`src/rtl/seq_det_pkg.sv`:
```
// seq_det_pkg: pattern-length limits and elaboration-time KMP helpers for seq_detector
package seq_det_pkg;
  localparam int PAT_W_MIN = 2;
  localparam int PAT_W_MAX = 16;
  function automatic int kmp_next(logic [15:0] pattern, int pat_w, int p, logic b);
    int r;
    logic ok;
    logic sb;
    r = 0;
    for (int k = 1; k < pat_w && k <= p + 1; k++) begin
      ok = 1'b1;
      for (int i = 0; i < k; i++) begin
        sb = (p + 1 - k + i == p) ? b : pattern[4'(pat_w - 1 - (p + 1 - k + i))];
        if (sb != pattern[4'(pat_w - 1 - i)]) ok = 1'b0;
      end
      if (ok) r = k;
    end
    return r;
  endfunction
  function automatic int kmp_fail(logic [15:0] pattern, int pat_w);
    return kmp_next(pattern, pat_w, pat_w - 1, pattern[0]);
  endfunction
endpackage

```
`src/rtl/seq_detector_if.sv`:
```
// seq_detector_if: serial bit stream in (in_valid, in_bit, clr), status out (y, z, match_q, match_cnt)
interface seq_detector_if #(
  parameter int PAT_W = 4,
  parameter int CNT_W = 8
);
  logic in_valid;
  logic in_bit;
  logic clr;
  logic [$clog2(PAT_W)-1:0] y;
  logic z;
  logic match_q;
  logic [CNT_W-1:0] match_cnt;
  modport master(output in_valid, in_bit, clr, input y, z, match_q, match_cnt);
  modport slave(input in_valid, in_bit, clr, output y, z, match_q, match_cnt);
endinterface

```
`src/rtl/sat_counter.sv`:
```
// sat_counter: W-bit up counter with sync active-low reset, sync clear and saturation at all-ones
module sat_counter #(
  parameter int W = 8
) (
  input  logic         clk,
  input  logic         rst_n,
  input  logic         clr,
  input  logic         inc,
  output logic [W-1:0] q
);
  always_ff @(posedge clk) q <= (!rst_n || clr) ? '0 : (inc && !(&q)) ? q + 1'b1 : q;
endmodule

```
`src/rtl/seq_detector.sv`:
```
// seq_detector: KMP serial pattern detector; clk, rst_n, bus = in_valid/in_bit/clr in, y/z/match_q/match_cnt out
module seq_detector
  import seq_det_pkg::*;
#(
  parameter int             PAT_W   = 4,
  parameter logic [PAT_W-1:0] PATTERN = 4'b1011,
  parameter int             OVERLAP = 1,
  parameter int             CNT_W   = 8
) (
  input logic           clk,
  input logic           rst_n,
  seq_detector_if.slave bus
);
  localparam int PW = $clog2(PAT_W);
  logic [PW-1:0] p, p_nxt;
  logic [PW-1:0] tbl [PAT_W][2];
  logic z, m_q;
  if (PAT_W < PAT_W_MIN || PAT_W > PAT_W_MAX) begin : g_chk
    $fatal(1, "seq_detector: PAT_W %0d outside 2..16", PAT_W);
  end
  for (genvar s = 0; s < PAT_W; s++) begin : g_s
    for (genvar b = 0; b < 2; b++) begin : g_b
      localparam bit FIN = (s == PAT_W - 1) && (b == int'(PATTERN[0]));
      localparam int NXT = FIN ? (OVERLAP != 0 ? kmp_fail(16'(PATTERN), PAT_W) : 0)
                               : kmp_next(16'(PATTERN), PAT_W, s, 1'(b));
      assign tbl[s][b] = PW'(NXT);
    end
  end
  assign z = rst_n & bus.in_valid & ~bus.clr & (p == PW'(PAT_W - 1)) & (bus.in_bit == PATTERN[0]);
  always_comb p_nxt = bus.clr ? '0 : bus.in_valid ? tbl[p][bus.in_bit] : p;
  always_ff @(posedge clk) begin
    if (!rst_n) begin
      p   <= '0;
      m_q <= 1'b0;
    end else begin
      p   <= p_nxt;
      m_q <= z;
    end
  end
  sat_counter #(.W(CNT_W)) u_cnt (
    .clk  (clk),
    .rst_n(rst_n),
    .clr  (bus.clr),
    .inc  (z),
    .q    (bus.match_cnt)
  );
  assign bus.y       = p;
  assign bus.z       = z;
  assign bus.match_q = m_q;
endmodule

```
`src/flat_wrapper.sv`:
```
// flat-port wrapper written by rule: the top's interface ports become plain ports
module seq_detector_flat import seq_det_pkg::*;
#(
  parameter int             PAT_W   = 4,
  parameter logic [PAT_W-1:0] PATTERN = 4'b1011,
  parameter int             OVERLAP = 1,
  parameter int             CNT_W   = 8
)
  (clk, rst_n, bus_in_valid, bus_in_bit, bus_clr, bus_y, bus_z, bus_match_q, bus_match_cnt);
  seq_detector_if #(.PAT_W(PAT_W), .CNT_W(CNT_W)) bus_i ();
  input logic clk;
  input logic rst_n;
  input wire logic [$bits(bus_i.in_valid)-1:0] bus_in_valid;
  input wire logic [$bits(bus_i.in_bit)-1:0] bus_in_bit;
  input wire logic [$bits(bus_i.clr)-1:0] bus_clr;
  output wire logic [$bits(bus_i.y)-1:0] bus_y;
  output wire logic [$bits(bus_i.z)-1:0] bus_z;
  output wire logic [$bits(bus_i.match_q)-1:0] bus_match_q;
  output wire logic [$bits(bus_i.match_cnt)-1:0] bus_match_cnt;
  assign bus_i.in_valid = bus_in_valid;
  assign bus_i.in_bit = bus_in_bit;
  assign bus_i.clr = bus_clr;
  assign bus_y = bus_i.y;
  assign bus_z = bus_i.z;
  assign bus_match_q = bus_i.match_q;
  assign bus_match_cnt = bus_i.match_cnt;
  seq_detector #(.PAT_W(PAT_W), .PATTERN(PATTERN), .OVERLAP(OVERLAP), .CNT_W(CNT_W)) u_core (.clk(clk), .rst_n(rst_n), .bus(bus_i));
endmodule
```
`config.mk`:
```
export PLATFORM = asap7
export DESIGN_NAME = seq_detector_flat
export DESIGN_NICKNAME = d
export VERILOG_FILES = /design/src/rtl/seq_det_pkg.sv /design/src/rtl/seq_detector_if.sv /design/src/rtl/sat_counter.sv /design/src/rtl/seq_detector.sv /design/src/flat_wrapper.sv
export SDC_FILE = /design/constraint.sdc
export NUM_CORES = 1
export LEC_CHECK = 0
export ABC_AREA = 1
export BUFFER_PORTS_ARGS = -buffer_cell BUFx2_ASAP7_75t_R
export CORE_MARGIN = 2
export CORE_UTILIZATION = 48
export CORNER = TC
export CTS_CLUSTER_SIZE = 14
export DETAILED_ROUTE_END_ITERATION = 6
export PLACE_DENSITY = 0.78
export SETUP_SLACK_MARGIN = 50.0
export SYNTH_ARGS = -nofsm -noshare
export SYNTH_HDL_FRONTEND = slang
export SYNTH_SLANG_ARGS = --single-unit
export TNS_END_PERCENT = 30
```
`constraint.sdc`:
```
# times in ps, capacitances in fF
create_clock -name clk -period 230 [get_ports clk]
set_input_delay 23 -clock clk [delete_from_list [all_inputs] [get_ports clk]]
set_output_delay 23 -clock clk [all_outputs]
set_load 2 [all_outputs]
```
==> out/qor.yml, run 1 <==
status: "complete, no violations"
hold_buffers: 0
ys_warn_count: 1
netlist_area_um2: 10.3
place_inst: 137
die_h_um: 8.62
rows: 16
rrSetupSlack_ps: 33
track_usage_pct: 3.50
portBuffers: 16
fin_util_pct: 75.4
crit_chain: "INVx3 > NAND2x2 > NOR3x2 > BUFx6f"
swShare_pct: 24.3
cts_max_path_buffers: 2
firstDrtPassIters: 2
maxSlewViolCount: 0
post_drt_wl_per_cell_um: 1.35
setup_tns_ps: 0
setup_ws_ps: 30.4
routed_wl_um: 211
area_growth_pct: 44.2
worstMarginPinSlew_ps: 44.5
cap_violations: 0
power.total_mw: 0.103
post_dp_cell_area_um2: 12.9
fin_crit_sh_pct: 86.8
fin_skew_ps: 2.32
power_frac_comb_pct: 8.8
hold_viol_final: 0
p_int_mw: 0.0780
clk_pin_slew_worst_paths_ps: 21
cpPeakStageDelay_ps: 59
setup_viol: 0
vias: 805
p_leak_nw: 15.1
cp_top_family: "flip-flops"
synth_fp_nets: 90
grt_max_degree: 8
preCtsSetupSlack_ps: 22.2
ios: 17
grt_pass1_vias: 732
die_x_um: 8.62
required_ps: 207
die_area_um2: 74.3
diodes: 0
cts_tree: "built"
final_area_um2: 14.8
via_per_inst: 5.16
grt_remaining_overflow: 0
path_class: "reg -> out"
numClockSinks: 11
hp-class: "in -> reg"
cp_num_buf_inv: 2
period_needed_ps: 200
startpoint_type: "flop"
yosys_register_bits: 11
max-slew-margin-rel_pct: 86.1
synth.distinct_cells: 18
grt_pass1_wl_um: 327
cts-root-buf: "BUFx2"
syn_avg_cell_area_um2: 0.121
nNetsFinal: 130
start_util_pct: 52.3
ir_drop_v: 0.00326
cts_made_buffers: 3
fmax_ghz: 5.01
layout-drive-gt1-share_pct: 48.4
synth-seq-area-share_pct: 31.3
syn_inst: 85
p_per_area_nw_per_um2: 6980
drtIter0Drc: 7
dpl.hpwl_um: 158
crit_slowest_cell: "DFFHQNx1"
postRouteAntennaNets: 0
final_cells: 156
worstPathMaxFanout: 4
place_congestion: 0.494
core_area_um2: 19.6
fin_hold_ws_ps: 12.0
insertion_delay_ps: 41
worst-endpoint-arrival_ps: 177
clkPwrFrac_pct: 35.9
rsz0062_at_grt: "yes"
switchingPower_mw: 0.0251
drc: 0
p_seq_share_pct: 55.3
crit_path_end_kind: "output port"
htree_levels: 1
==> placed cells by master (no fill, tap or decap), drive strengths merged <==
cell    instances
AO21            1
NAND2          22
DFFHQN         11
NOR2           13
OA211           2
AND4            1
AOI21           7
NAND3           2
OAI21           2
NOR3            2
XOR2            4
AND3            1
BUF            39
INV            17
==> worst reg2reg max path, delay by kind of cell (launching register included) <==
| family | cells | stage delay, ps |
|---|---|---|
| buffers and inverters | 1 | 12 |
| AND/OR/NAND/NOR | 5 | 95 |
| flip-flops | 1 | 67 |
| AO/OA/AOI/OAI | 1 | 13 |
==> registers in the layout (all words and copies together), names as in the netlist <==
name,flops
u_core.u_cnt.q,8
u_core.bus.y,2
u_core.bus.match_q,1
==> path summary, 6_finish.rpt <==
kind	startpoint	end	cells past startpoint
worst max-delay path	u_core.bus.y[0]	bus_z	4
worst min-delay path	rst_n	u_core.u_cnt.q[7]	3
worst max register to register	u_core.u_cnt.q[1]	u_core.u_cnt.q[4]	7
worst min register to register	u_core.u_cnt.q[7]	u_core.u_cnt.q[7]	2
==> power by group through the flow <==
| stage | combinational, mW | sequential (mW) | clock (mW) |
|---|---|---|---|
| floorplan | 0.00505 | 0.0593 | 0 |
| global placement | 0.00803 | 0.0593 | 0 |
| detailed placement | 0.00812 | 0.0593 | 0 |
| CTS | 0.00858 | 0.0571 | 0.0367 |
| global route | 0.00951 | 0.0569 | 0.0401 |
| finish | 0.00909 | 0.0571 | 0.0370 |
==> kinds of logic after synthesis <==
group,share of synthesized area [%]
AOI/OAI and AO/OA,13.4
buffers and inverters,8.11
DFF,31.3
and+or+nand+nor,41.0
xor gates and xnor gates,6.26
==> timing repair <==
| item | in CTS | in global routing |
|---|---|---|
| pin swaps | 4 | 11 |
| resized for setup | 4 | 0 |
| setup buffers | 5 | 10 |
| setup endpoints to repair | 13 | 16 |
| endpoints found under the hold margin | 0 | 0 |
==> synth_stat cells, drive strengths merged <==
cell    count  area (um^2)
AND3        1       0.0875
AND4        1        0.102
AO21        1       0.0875
AOI21       7        0.816
DFFHQN     11         3.21
INV        17        0.831
NAND2      22         2.04
NAND3       2        0.321
NOR2       13         1.20
NOR3        2        0.452
OA211       2        0.233
OAI21       2        0.233
XOR2        4        0.642
==> layout make-up <==
class | count | area, um^2
inverters | 17 | 0.831
well taps | 32 | 0.933
fillers | 102 | 4.81
flip-flops and latches | 11 | 3.21
repair buffers | 35 | 2.96
clock buffers | 4 | 0.292
multi-input cells | 57 | 6.56
==> layer usage <==
layer  share of wire (%)  wire (um)  global-route usage (%)
M4                   6.2         13                    1.55
M3                    49        103                    6.54
M7                     0          0                       0
M5                   5.7         12                    2.50
M2                    38         81                    6.66
M6                     0          0                       0
Power figures use the tool's default switching activity.
==> run 2: changes to the inputs <==
CORE_UTILIZATION = 50   (was 48)
PLACE_DENSITY = 0.79   (was 0.78)
clock period = 218 ps   (was 230 ps; I/O delays follow)
==> run 2 against run 1 <==
Total power grew 6.1%. Setup slack lost 10 ps. Clock power grew 7.0%. Critical path depth is the same. Sequential power grew 5.4%. Combinational power grew 6.5%. Non-clock buffer count shrank 1. Hold slack gained 2.6 ps. Critical path type unchanged. Largest power group unchanged.
==> out/qor.yml, run 2 (synthesized netlist as in run 1, its figures left out) <==
status: "complete, no violations"
cts-root-buf: "BUFx2"
die_x_um: 8.53
p_leak_nw: 14.9
crit_path_end_kind: "output port"
post_drt_wl_per_cell_um: 1.38
routed_wl_um: 214
insertion_delay_ps: 41
portBuffers: 16
grt_remaining_overflow: 0
area_growth_pct: 43.0
layout-drive-gt1-share_pct: 48.0
start_util_pct: 53.6
die_h_um: 8.53
rsz0062_at_grt: "yes"
required_ps: 196
hold_buffers: 0
cap_violations: 0
fin_skew_ps: 3.14
worstPathMaxFanout: 3
max_flop_register: "u_core.u_cnt.q"
cpPeakStageDelay_ps: 56
setup_tns_ps: 0
ir_drop_v: 0.00322
hp-class: "in -> reg"
cts_made_buffers: 3
via_per_inst: 5.09
track_usage_pct: 3.94
cts_max_path_buffers: 2
drtIter0Drc: 9
place_congestion: 0.480
crit_chain: "INVx2 > NAND2x2 > NOR3x2 > BUFx6f"
fin_util_pct: 76.6
path_class: "reg -> out"
setup_viol: 0
final_cells: 155
max-slew-margin-rel_pct: 86.8
fin_crit_sh_pct: 90.6
cts_tree: "built"
vias: 789
htree_levels: 1
rows: 16
dpl.hpwl_um: 162
firstDrtPassIters: 3
postRouteAntennaNets: 0
p_per_area_nw_per_um2: 7470
final_common_cell: "BUFx2"
fmax_ghz: 5.06
place_inst: 140
nNetsFinal: 129
mostFrequentLayoutCells: "BUFx2, NAND2x1, BUFx3, INVx1, DFFHQNx1"
power.total_mw: 0.109
crit_slowest_cell: "DFFHQNx1"
hold_viol_final: 0
maxSlewViolCount: 0
grt_pass1_wl_um: 352
worst-endpoint-arrival_ps: 176
numClockSinks: 11
core_area_um2: 19.1
diodes: 0
clk_pin_slew_worst_paths_ps: 23
die_area_um2: 72.7
worstMarginPinSlew_ps: 42.2
grt_max_degree: 7
drc: 0
ios: 17
largest_reg_flops: 8
grt_pass1_vias: 791
period_needed_ps: 198
startpoint_type: "flop"
-- run 2: final timing paths --
kind / from / cells after the start / to / slack, ps
worst min register to register: u_core.u_cnt.q[7] / 2 / u_core.u_cnt.q[7] / 72
worst max register to register: u_core.u_cnt.q[1] / 7 / u_core.u_cnt.q[4] / 21
worst min-delay path: rst_n / 3 / u_core.u_cnt.q[7] / 15
worst max-delay path: u_core.bus.y[1] / 4 / bus_z / 20
-- run 2: worst max-delay path, delay by kind of cell, from the launching register on --
kind | cells | cell delay [ps]
buffers and inverters | 2 | 37
flip-flops | 1 | 56
AND/OR/NAND/NOR | 2 | 42
-- run 2: final cells by class --
class                           count  area [um^2]
Sequential cell                    11         3.21
Clock buffer                        4        0.292
Tap cell                           32        0.933
Inverter                           17        0.831
Fill cell                         100         4.48
Timing Repair Buffer               34         2.87
Multi-Input combinational cell     57         6.52
-- run 2: through the flow --
step	hold slack (ps)	area [um^2]	setup slack, ps
after detailed placement	61.8	13.2	9.25
after global placement	61.1	13.2	15.1
after floorplan	36.6	10.5	8.59
after global routing	15.1	14.7	14.3
after CTS	14.7	14.4	19.6
final	14.6	14.7	20.4
-- run 2: metal layers --
layer | routed length, um | vias up | track usage, %
M1 | - | 333 | -
M2 | 78 | 410 | 7.66
M3 | 104 | 35 | 8.24
M4 | 21 | 11 | 2.21
M5 | 9 | 0 | 0.944
M6 | 0 | 0 | 0
M7 | 0 | - | 0
-- run 2: report_power, final --
group / switching (mW) / total, mW / internal (mW)
clock network: 0.0210 / 0.0396 / 0.0186
registers: 0.000248 / 0.0602 / 0.0599
logic: 0.00593 / 0.00968 / 0.00374
-- run 2: what timing repair did --
| item | CTS | global route |
|---|---|---|
| pin swaps | 7 | 2 |
| setup endpoints to repair | 17 | 18 |
| resized for setup | 3 | 1 |
| setup buffers | 8 | 3 |
==> run 3: changes to the inputs <==
--- a/config.mk
+++ b/config.mk
@@ -14,3 +14,3 @@
 export DETAILED_ROUTE_END_ITERATION = 6
-export PLACE_DENSITY = 0.79
+export PLACE_DENSITY = 0.85
 export SETUP_SLACK_MARGIN = 50.0
--- a/constraint.sdc
+++ b/constraint.sdc
@@ -4,2 +4,2 @@
 set_output_delay 21.8 -clock clk [all_outputs]
-set_load 2 [all_outputs]
+set_load 5 [all_outputs]
==> run 3 against run 2 <==
Sequential power about the same. Setup slack got worse by 0.73 ps. Cell count decreased by 0.65%. Register-to-register slack about the same. Wire length unchanged. Die area unchanged. Clock power increased by 3%. Total power increased by 1.1%. Critical path depth decreased by 1. Utilization increased by 0.30 points. Combinational power increased by 3.2%. Maximum frequency decreased by 0.37%. Critical path type unchanged.
==> out/qor.yml, run 3 (synthesized netlist as in run 1, its figures left out) <==
worstMarginPinSlew_ps: 42.6
crit_slowest_cell: "DFFHQNx1"
status: "complete, no violations"
drtIter0Drc: 26
place_congestion: 0.508
rows: 16
die_area_um2: 72.7
cts-root-buf: "BUFx2"
area_growth_pct: 43.5
hp-class: "in -> reg"
grt_pass1_vias: 783
routedLengthm2_um: 74
p_per_area_nw_per_um2: 7520
start_util_pct: 53.6
grt_max_degree: 7
vias: 774
die_x_um: 8.53
grt_pass1_wl_um: 350
post_drt_wl_per_cell_um: 1.39
maxSlewViolCount: 0
setup_tns_ps: 0
die_h_um: 8.53
ir_drop_v: 0.00342
cap_violations: 0
numClockSinks: 11
drc: 0
cp_top_family: "buffers and inverters"
power.total_mw: 0.111
largest_reg_flops: 8
p_int_mw: 0.0821
ios: 17
dpl.hpwl_um: 167
cp_num_buf_inv: 3
cts_made_buffers: 3
swShare_pct: 25.8
cts_max_path_buffers: 2
fin_crit_sh_pct: 91.0
cpPeakStageDelay_ps: 64
m4_length_um: 14
worst-endpoint-arrival_ps: 177
preCtsSetupSlack_ps: 15.9
nNetsFinal: 128
clkPwrFrac_pct: 36.7
track_usage_pct: 3.96
wl_m3_um: 108
hold_viol_final: 0
core_area_um2: 19.1
diodes: 0
worstPathMaxFanout: 3
max-slew-margin-rel_pct: 86.7
postRouteAntennaNets: 0
grt_remaining_overflow: 0
seqCellArea_um2: 3.21
fmax_ghz: 5.04
crit_path_end_kind: "output port"
rsz0062_at_grt: "yes"
required_ps: 196
cts_tree: "built"
insertion_delay_ps: 42
multi_input_area_um2: 6.50
htree_levels: 1
via_per_inst: 5.03
mostFrequentLayoutCells: "BUFx2, NAND2x1, BUFx3, INVx1, DFFHQNx1"
max_flop_register: "u_core.u_cnt.q"
setup_ws_ps: 19.7
setup_viol: 0
fin_skew_ps: 3.10
power_frac_comb_pct: 9.0
startpoint_type: "flop"
path_class: "reg -> out"
clk_pin_slew_worst_paths_ps: 24
p_seq_share_pct: 54.3
period_needed_ps: 198
portBuffers: 16
firstDrtPassIters: 2
layout-drive-gt1-share_pct: 47.5
crit_chain: "BUFx3 > INVx1 > BUFx2"
routed_wl_um: 214
switchingPower_mw: 0.0285
p_leak_nw: 15.2
fill_cells: 98
hold_buffers: 0
final_common_cell: "BUFx2"
[run 3: cell count changes in the layout (fill, tap and decap cells not counted), sizes merged]
cell	change
BUF	-1
[run 3: through the flow]
stage	hold WS (ps)	utilization [%]	cell area, um^2	cells
after floorplan	38.5	-	10.5	85
after global placement	63.0	69.3	13.3	140
after detailed placement	63.6	69.3	13.3	140
after CTS	12.8	75.4	14.4	151
after global routing	15.0	76.9	14.7	154
final	15.1	76.9	14.7	154
[run 3: power by group through the flow]
stage                     registers, mW  clock network [mW]  logic [mW]
after global placement           0.0626                   0     0.00910
after global routing             0.0601              0.0421      0.0104
after detailed placement         0.0626                   0     0.00928
after CTS                        0.0601              0.0403     0.00985
after floorplan                  0.0626                   0     0.00588
final                            0.0601              0.0406     0.00999
[run 3: worst reg2reg max path, stage by stage (launching register included)]
cell	delay, ps
DFFHQNx1	64
NOR2x1	24
NAND2x1	18
NOR2x2	19
INVx2	13
NAND2x2	20
NAND2x1	14
AOI21x1	13
[run 3: final timing paths]
path	endpoint	slack (ps)	cells past startpoint	start
worst max-delay path	bus_match_cnt[0]	20	3	u_core.u_cnt.q[0]
worst max register to register	u_core.u_cnt.q[1]	21	7	u_core.u_cnt.q[5]
worst min register to register	u_core.u_cnt.q[7]	72	2	u_core.u_cnt.q[7]
worst min-delay path	u_core.u_cnt.q[7]	15	3	rst_n
[run 3: layout make-up]
cell class	instances	area share [%]
timing repair buffer	33	19.8
sequential	11	21.8
inverter	17	5.85
tap	32	6.34
clock buffer	4	1.98
multi-input combinational	57	44.2
[run 3: what timing repair did]
action / 4_1_cts / 5_1_grt
setup buffers: 7 / 3
endpoints found under the setup margin: 18 / 19
pin swaps: 4 / 10
gates resized for setup: 9 / 1
[run 3: layer usage]
metal  global-route usage [%]  share of wire, %
M3                       8.64                50
M7                          0                 0
M5                       1.89               7.5
M4                       1.86               6.5
M2                       6.82                35
M6                          0                 0
